`config.mk`:
```
export PLATFORM = ihp-sg13g2
export DESIGN_NAME = control_dispatch_flat
export DESIGN_NICKNAME = d
export VERILOG_FILES = /design/src/rtl/control_dispatch_pkg.sv /design/src/rtl/control_dispatch_if.sv /design/src/rtl/control_dispatch_fifo.sv /design/src/rtl/control_dispatch.sv /design/src/flat_wrapper.sv
export SDC_FILE = /design/constraint.sdc
export NUM_CORES = 1
export LEC_CHECK = 0
export BUFFER_PORTS_ARGS = -buffer_cell sg13g2_buf_2
export CORE_UTILIZATION = 23
export DETAILED_ROUTE_END_ITERATION = 7
export SLEW_MARGIN = 0
export SYNTH_ARGS = -nofsm -noshare
export SYNTH_HDL_FRONTEND = slang
export SYNTH_SLANG_ARGS = --single-unit
```
`constraint.sdc`:
```
create_clock -name usbclk -period 1.6 [get_ports usbclk]
set_input_delay 0.24 -clock usbclk [delete_from_list [all_inputs] [get_ports usbclk]]
set_output_delay 0.24 -clock usbclk [all_outputs]
set_load 0.05 [all_outputs]
```
`src/rtl/control_dispatch_pkg.sv`:
```
// +----------------------------------------------------------------------+
// | control_pkg : shared command-word constants and typedef               |
// | Rev 1.0                                                              |
// +----------------------------------------------------------------------+
`default_nettype none

package control_pkg;
  localparam int CTRL_WORD_W   = 40;
  localparam int CTRL_ADDR_W   = 8;
  localparam int CTRL_DATA_W   = 32;
  localparam int CTRL_ADDR_MSB = 39;
  localparam int CTRL_ADDR_LSB = 32;

  typedef struct packed {
    logic [CTRL_ADDR_W-1:0] addr;
    logic [CTRL_DATA_W-1:0] data;
  } ctrl_cmd_t;
endpackage

`default_nettype wire

```
`src/rtl/control_dispatch_if.sv`:
```
// +----------------------------------------------------------------------+
// | control_dispatch_if : local register-bus write handshake             |
// | Rev 1.0                                                              |
// +----------------------------------------------------------------------+
`default_nettype none

interface control_dispatch_if #(
  parameter int AW = 8,
  parameter int DW = 32
) ();
  logic [AW-1:0] lb_addr;
  logic [DW-1:0] lb_data;
  logic          lb_valid;
  logic          lb_ready;

  modport master (output lb_addr, output lb_data, output lb_valid, input  lb_ready);
  modport slave  (input  lb_addr, input  lb_data, input  lb_valid, output lb_ready);
endinterface

`default_nettype wire

```
`src/rtl/control_dispatch_fifo.sv`:
```
// +----------------------------------------------------------------------+
// | ctrl_fifo : sync FIFO with registered first-word-fall-through output |
// | Rev 1.0                                                              |
// +----------------------------------------------------------------------+
`default_nettype none

module ctrl_fifo #(
  parameter int WIDTH = 40,
  parameter int AW    = 2
) (
  input  wire logic             clk,
  input  wire logic             rst,
  input  wire logic             wr_en_i,
  input  wire logic [WIDTH-1:0] din_i,
  input  wire logic             rd_ready_i,
  output      logic [WIDTH-1:0] dout_o,
  output      logic             valid_o,
  output      logic             full_o,
  output      logic             empty_o,
  output      logic [AW:0]      level_o
);
  localparam logic [AW:0] C_CAPACITY = {1'b1, {AW{1'b0}}};

  logic [WIDTH-1:0] mem_q [2**AW];
  logic [AW:0]      wptr_q, rptr_q;
  logic [WIDTH-1:0] dout_q;
  logic             valid_q;

  logic             pop, mem_empty, wr, load;
  logic [AW:0]      level;

  assign pop       = valid_q & rd_ready_i;
  assign mem_empty = (wptr_q == rptr_q);
  // Occupancy includes the output register so capacity is exactly 2**AW.
  assign level     = (wptr_q - rptr_q) + {{AW{1'b0}}, valid_q};
  assign full_o    = (level == C_CAPACITY);
  assign wr        = wr_en_i & (~full_o | pop);
  assign load      = ~mem_empty & (~valid_q | rd_ready_i);

  always_ff @(posedge clk) begin
    if (wr) mem_q[wptr_q[AW-1:0]] <= din_i;
  end

  always_ff @(posedge clk or posedge rst) begin
    if (rst) begin
      wptr_q  <= '0;
      rptr_q  <= '0;
      dout_q  <= '0;
      valid_q <= 1'b0;
    end else begin
      if (wr) wptr_q <= wptr_q + 1'b1;
      if (load) begin
        dout_q  <= mem_q[rptr_q[AW-1:0]];
        valid_q <= 1'b1;
        rptr_q  <= rptr_q + 1'b1;
      end else if (rd_ready_i) begin
        valid_q <= 1'b0;
      end
    end
  end

  assign dout_o  = dout_q;
  assign valid_o = valid_q;
  assign empty_o = ~valid_q;
  assign level_o = level;
endmodule

`default_nettype wire

```
`src/rtl/control_dispatch.sv`:
```
// +----------------------------------------------------------------------+
// | control_dispatch : queues JTAG control words onto the register bus  |
// | Optional CONTROL_DISPATCH_COUNT_EN adds cmd_count/drop_count. Rev 1.0 |
// +----------------------------------------------------------------------+
`default_nettype none

module control_dispatch
  import control_pkg::*;
#(
  parameter int AW      = CTRL_ADDR_W,
  parameter int DW      = CTRL_DATA_W,
  parameter int FIFO_AW = 2
) (
  input  wire logic                   usbclk,
  input  wire logic                   reset,
  input  wire logic [CTRL_WORD_W-1:0] control_bus,
  input  wire logic                   control_strobe,
  control_dispatch_if.master          lb,
  output      logic                   overflow,
  input  wire logic                   overflow_clr,
`ifdef CONTROL_DISPATCH_COUNT_EN
  output      logic [15:0]            cmd_count,
  output      logic [7:0]             drop_count,
`endif
  output      logic [FIFO_AW:0]       fifo_level
);
  ctrl_cmd_t head;
  logic      head_valid, fifo_full, fifo_empty;
  logic      xfer, drop, accept;
  logic      overflow_q;

  ctrl_fifo #(
    .WIDTH (CTRL_WORD_W),
    .AW    (FIFO_AW)
  ) u_fifo (
    .clk        (usbclk),
    .rst        (reset),
    .wr_en_i    (control_strobe),
    .din_i      (control_bus),
    .rd_ready_i (lb.lb_ready),
    .dout_o     (head),
    .valid_o    (head_valid),
    .full_o     (fifo_full),
    .empty_o    (fifo_empty),
    .level_o    (fifo_level)
  );

  assign lb.lb_addr  = head.addr;
  assign lb.lb_data  = head.data;
  assign lb.lb_valid = head_valid;

  // A transfer in the same cycle frees a slot, so a full FIFO still accepts.
  assign xfer   = head_valid & lb.lb_ready;
  assign drop   = control_strobe & fifo_full & ~xfer;
  assign accept = control_strobe & ~drop;

  always_ff @(posedge usbclk or posedge reset) begin
    if (reset)             overflow_q <= 1'b0;
    else if (drop)         overflow_q <= 1'b1;
    else if (overflow_clr) overflow_q <= 1'b0;
  end
  assign overflow = overflow_q;

`ifdef CONTROL_DISPATCH_COUNT_EN
  logic [15:0] cmd_count_q;
  logic [7:0]  drop_count_q;

  always_ff @(posedge usbclk or posedge reset) begin
    if (reset) begin
      cmd_count_q  <= '0;
      drop_count_q <= '0;
    end else begin
      if (accept) cmd_count_q <= cmd_count_q + 16'd1;
      if (drop && drop_count_q != 8'hFF) drop_count_q <= drop_count_q + 8'd1;
    end
  end
  assign cmd_count  = cmd_count_q;
  assign drop_count = drop_count_q;
`else
  logic unused_ok;
  assign unused_ok = accept | fifo_empty;
`endif

`ifdef CONTROL_DISPATCH_COUNT_EN
  logic unused_empty;
  assign unused_empty = fifo_empty;
`endif
endmodule

`default_nettype wire
```
`src/flat_wrapper.sv`:
```
// flat-port wrapper written by rule: the top's interface ports become plain ports
module control_dispatch_flat import control_pkg::*;
#(
  parameter int AW      = CTRL_ADDR_W,
  parameter int DW      = CTRL_DATA_W,
  parameter int FIFO_AW = 2
)
  (usbclk, reset, control_bus, control_strobe, overflow, overflow_clr, fifo_level, lb_lb_addr, lb_lb_data, lb_lb_valid, lb_lb_ready);
  control_dispatch_if #(.AW(AW), .DW(DW)) lb_i ();
  input  wire logic usbclk;
  input  wire logic reset;
  input  wire logic [CTRL_WORD_W-1:0] control_bus;
  input  wire logic control_strobe;
  output      logic overflow;
  input  wire logic overflow_clr;
  output      logic [FIFO_AW:0] fifo_level;
  output wire logic [$bits(lb_i.lb_addr)-1:0] lb_lb_addr;
  output wire logic [$bits(lb_i.lb_data)-1:0] lb_lb_data;
  output wire logic [$bits(lb_i.lb_valid)-1:0] lb_lb_valid;
  input wire logic [$bits(lb_i.lb_ready)-1:0] lb_lb_ready;
  assign lb_lb_addr = lb_i.lb_addr;
  assign lb_lb_data = lb_i.lb_data;
  assign lb_lb_valid = lb_i.lb_valid;
  assign lb_i.lb_ready = lb_lb_ready;
  control_dispatch #(.AW(AW), .DW(DW), .FIFO_AW(FIFO_AW)) u_core (.usbclk(usbclk), .reset(reset), .control_bus(control_bus), .control_strobe(control_strobe), .lb(lb_i), .overflow(overflow), .overflow_clr(overflow_clr), .fifo_level(fifo_level));
endmodule
```
==> run metrics <==
minimum period implied by the final worst setup slack roughly 1.6 ns; Tot GR Track Use 0.0417; Vias per Instance between 5 and 6; Worst Path Buf+Inv 4; clock latency at the later pin of the worst-skew pair 0.32 ns; classification of the worst setup path register to register; Crit. End Element register; count of TritonRoute iterations in the first routing pass 4; number of max-fanout violations in the final report 0; Die Height 302 microns; sequential share of the synthesized area 0.622; fraction of layout instances using a drive strength above 1 0.200; worst reg2reg setup slack just under 0.03 ns; Worst-path clk slew 0.03 ns; critical path startpoint category register; Post-Place Worst Slack -0.0213 ns; # diodes 0; setup repair after global routing missed its margin yes; Max Buffers Root-to-Sink 3; final HPWL from detailed placement 21000 microns; initial antenna violation count 0; startpoint of the lowest-slack register-to-register path u_core.u_fifo.rptr_q[1]; category of cells accounting for the largest share of critical-path delay buffers and inverters; vias in the first global route 5480; Netlist cell types 26; final critical-path share of the clock period 0.982; IR drop worst, VDD slightly below 9000 uV; die width 302 microns; setup clock skew after layout 0.00960 ns; Std-Cell Rows 70; max-capacitance violation count 0; number of tap instances 0; Power Total 0.0241 W; Clk Tree Root Cell sg13g2_buf_8; startpoint of the worst hold path overflow_clr; die area 91100 sq um; slowest cell on the critical path sg13g2_nor4_2; ratio of total power to cell area 1180 nW/um^2; critical-path maximum fanout 8; routed length per instance 33.6 microns; critical register-to-register path endpoint u_core.u_fifo.mem_q[1][32]; pin count of the biggest net entering global routing 9; Lkg Pwr 3280 nW; count of port buffers added during placement 89; cell area after synthesis between 15000 and 20000 sq um; Warnings, synthesis 1; total setup violations reported at the end of the flow 0; delay contributed by the slowest stage of the critical path about 0.20 ns; Most common cell on crit path sg13g2_buf_2; Std-Cell Core Area slightly above 70000 sq um; total of flip-flops plus latches after synthesis approximately 210; leading cell types in the layout, fill and taps excluded 204 x sg13g2_dfrbpq_1, 200 x sg13g2_mux2_1, 160 x sg13g2_tiehi; clock sinks about 210; endpoint arrival time on the critical path 1.76 ns; Setup WS post-layout just under 0.03 ns; leading cell type in the layout, fill and taps excluded sg13g2_dfrbpq_1; transition time at the pin with the least slew margin roughly 0.47 ns; wire length of the first global-routing pass roughly 42000 microns; routed vias a little under 5000; count of unresolved DRC violations after routing 0; TNS Setup 0 ns; cell-by-cell trace of the critical path xor2_1, buf_2, a21oi_1, o21ai_1, a22oi_1, buf_1, nor4_2, buf_2, buf_8, mux2_1; Worst Hold End u_core.overflow; upper clock frequency limit 637 MHz; total grt overflow 0; nets 905; Stages on worst setup path 10; I/O pin count 90; H-tree depth reported by CTS 2; number of stages on the worst hold path 3; TritonCTS clock tree done; Max-Slew Margin vs Limit 0.813; class of the tightest hold or removal check input pin to register; clock buffers created by TritonCTS 31; number of DRC violations after detailed-routing iteration 0 149; Reg2Reg Depth 10; synth-to-layout area growth 24.9%; synthesized netlist cell count 533; Fin. Hold Viols 0; Slew Limit Fails 0; number of nets with antenna violations after detailed routing 0; placer congestion estimate 0.472; run status complete, no violations; required time of the critical path 1.79 ns; effective utilization at floorplan 0.232; total routed wirelength 28900 microns; per-instance average area after synthesis between 30 and 40 sq um
## report_power, final
| group | internal [W] | switching, W |
|---|---|---|
| Combinational | 0.00464 | 0.00353 |
| Clock | 0.00276 | 0.00151 |
| Sequential | 0.0108 | 0.000857 |
| Total | 0.0182 | 0.00590 |
## cells in the mapped netlist, drive strengths merged
cell    number  area, sq um
xor2         6         87.1
nor3         5         59.9
buf         35          497
a22oi        1         10.8
or2          1         9.07
dfrbpq     208        10200
nor2b        3         27.2
nor2         4         29.0
tiehi        1         7.26
inv          4         21.8
nand2        5         36.3
mux4        40         1520
a21oi        3         32.7
xnor2        6         87.1
or3          1         12.7
o21ai        3         27.2
a21o         1         12.7
nor4         2         43.5
nand3        2         18.1
mux2       200         3630
nand2b       2         18.1
## layout make-up
type	count	area (sq um)
Clock buffer	33	1390
Multi-Input combinational cell	285	5670
Timing Repair Buffer	170	2020
Tie cell	160	1160
Fill cell	4524	50000
Sequential cell	208	10200
Inverter	4	21.8
## flip-flops by register name, summed over array words and instances (netlist names)
| signal | count |
|---|---|
| u_core.u_fifo.mem_q | 160 |
| u_core.u_fifo.dout_o | 40 |
| u_core.u_fifo.rptr_q | 3 |
| u_core.u_fifo.wptr_q | 3 |
| u_core.overflow | 1 |
| u_core.u_fifo.valid_o | 1 |
## stage by stage
stage | hold WS [ns] | std cells | util | cell area [sq um]
after floorplan | 0.266 | 692 | - | 17500
after global routing | 0.0718 | 860 | 0.290 | 20500
final | 0.112 | 860 | 0.290 | 20500
after detailed placement | 0.291 | 810 | 0.265 | 18600
after CTS | 0.0810 | 843 | 0.284 | 20000
after global placement | 0.281 | 810 | 0.265 | 18600
## kinds of logic after synthesis
group	synth area share
xor+xnor	0.0106
buf+inv	0.0317
compound gates	0.00509
other cells	0.000443
simple gates	0.0155
mux	0.315
flops	0.622
## layer usage
layer | global-route usage | up-vias | share of wire | wire, microns
Metal4 | 0 | 0 | 0.0050 | 145
Metal5 | 0 | - | 0 | 0
Metal3 | 0.0665 | 20 | 0.44 | 12600
Metal2 | 0.104 | 2223 | 0.56 | 16100
Metal1 | - | 2666 | - | -
## worst min-delay path, cell delays in order
cell	delay [ns]
sg13g2_buf_2	0.05
sg13g2_nor2b_1	0.03
sg13g2_a21o_1	0.07
## worst max path at each step
| stage | start | to | slack [ns] |
|---|---|---|---|
| 2_1_floorplan | u_core.u_fifo.rptr_q[1] | u_core.u_fifo.mem_q[0][0] | -0.04 |
| 3_3_place_gp | u_core.u_fifo.rptr_q[1] | u_core.u_fifo.mem_q[3][18] | 0.03 |
| 3_5_place_dp | u_core.u_fifo.rptr_q[1] | u_core.u_fifo.mem_q[3][16] | -0.02 |
| 4_1_cts | u_core.u_fifo.rptr_q[1] | u_core.u_fifo.mem_q[3][34] | 0.005 |
| 5_1_grt | u_core.u_fifo.rptr_q[1] | u_core.u_fifo.mem_q[1][35] | -0.08 |
| 6_report | u_core.u_fifo.rptr_q[1] | u_core.u_fifo.mem_q[1][32] | 0.03 |
## timing repair
action | CTS | global route
setup buffers | 0 | 18
hold buffers | 0 | 0
gates resized for setup | 1 | 28
setup endpoints to repair | 14 | 138
pin swaps | 1 | 7
(Power assumes the default switching activity.)
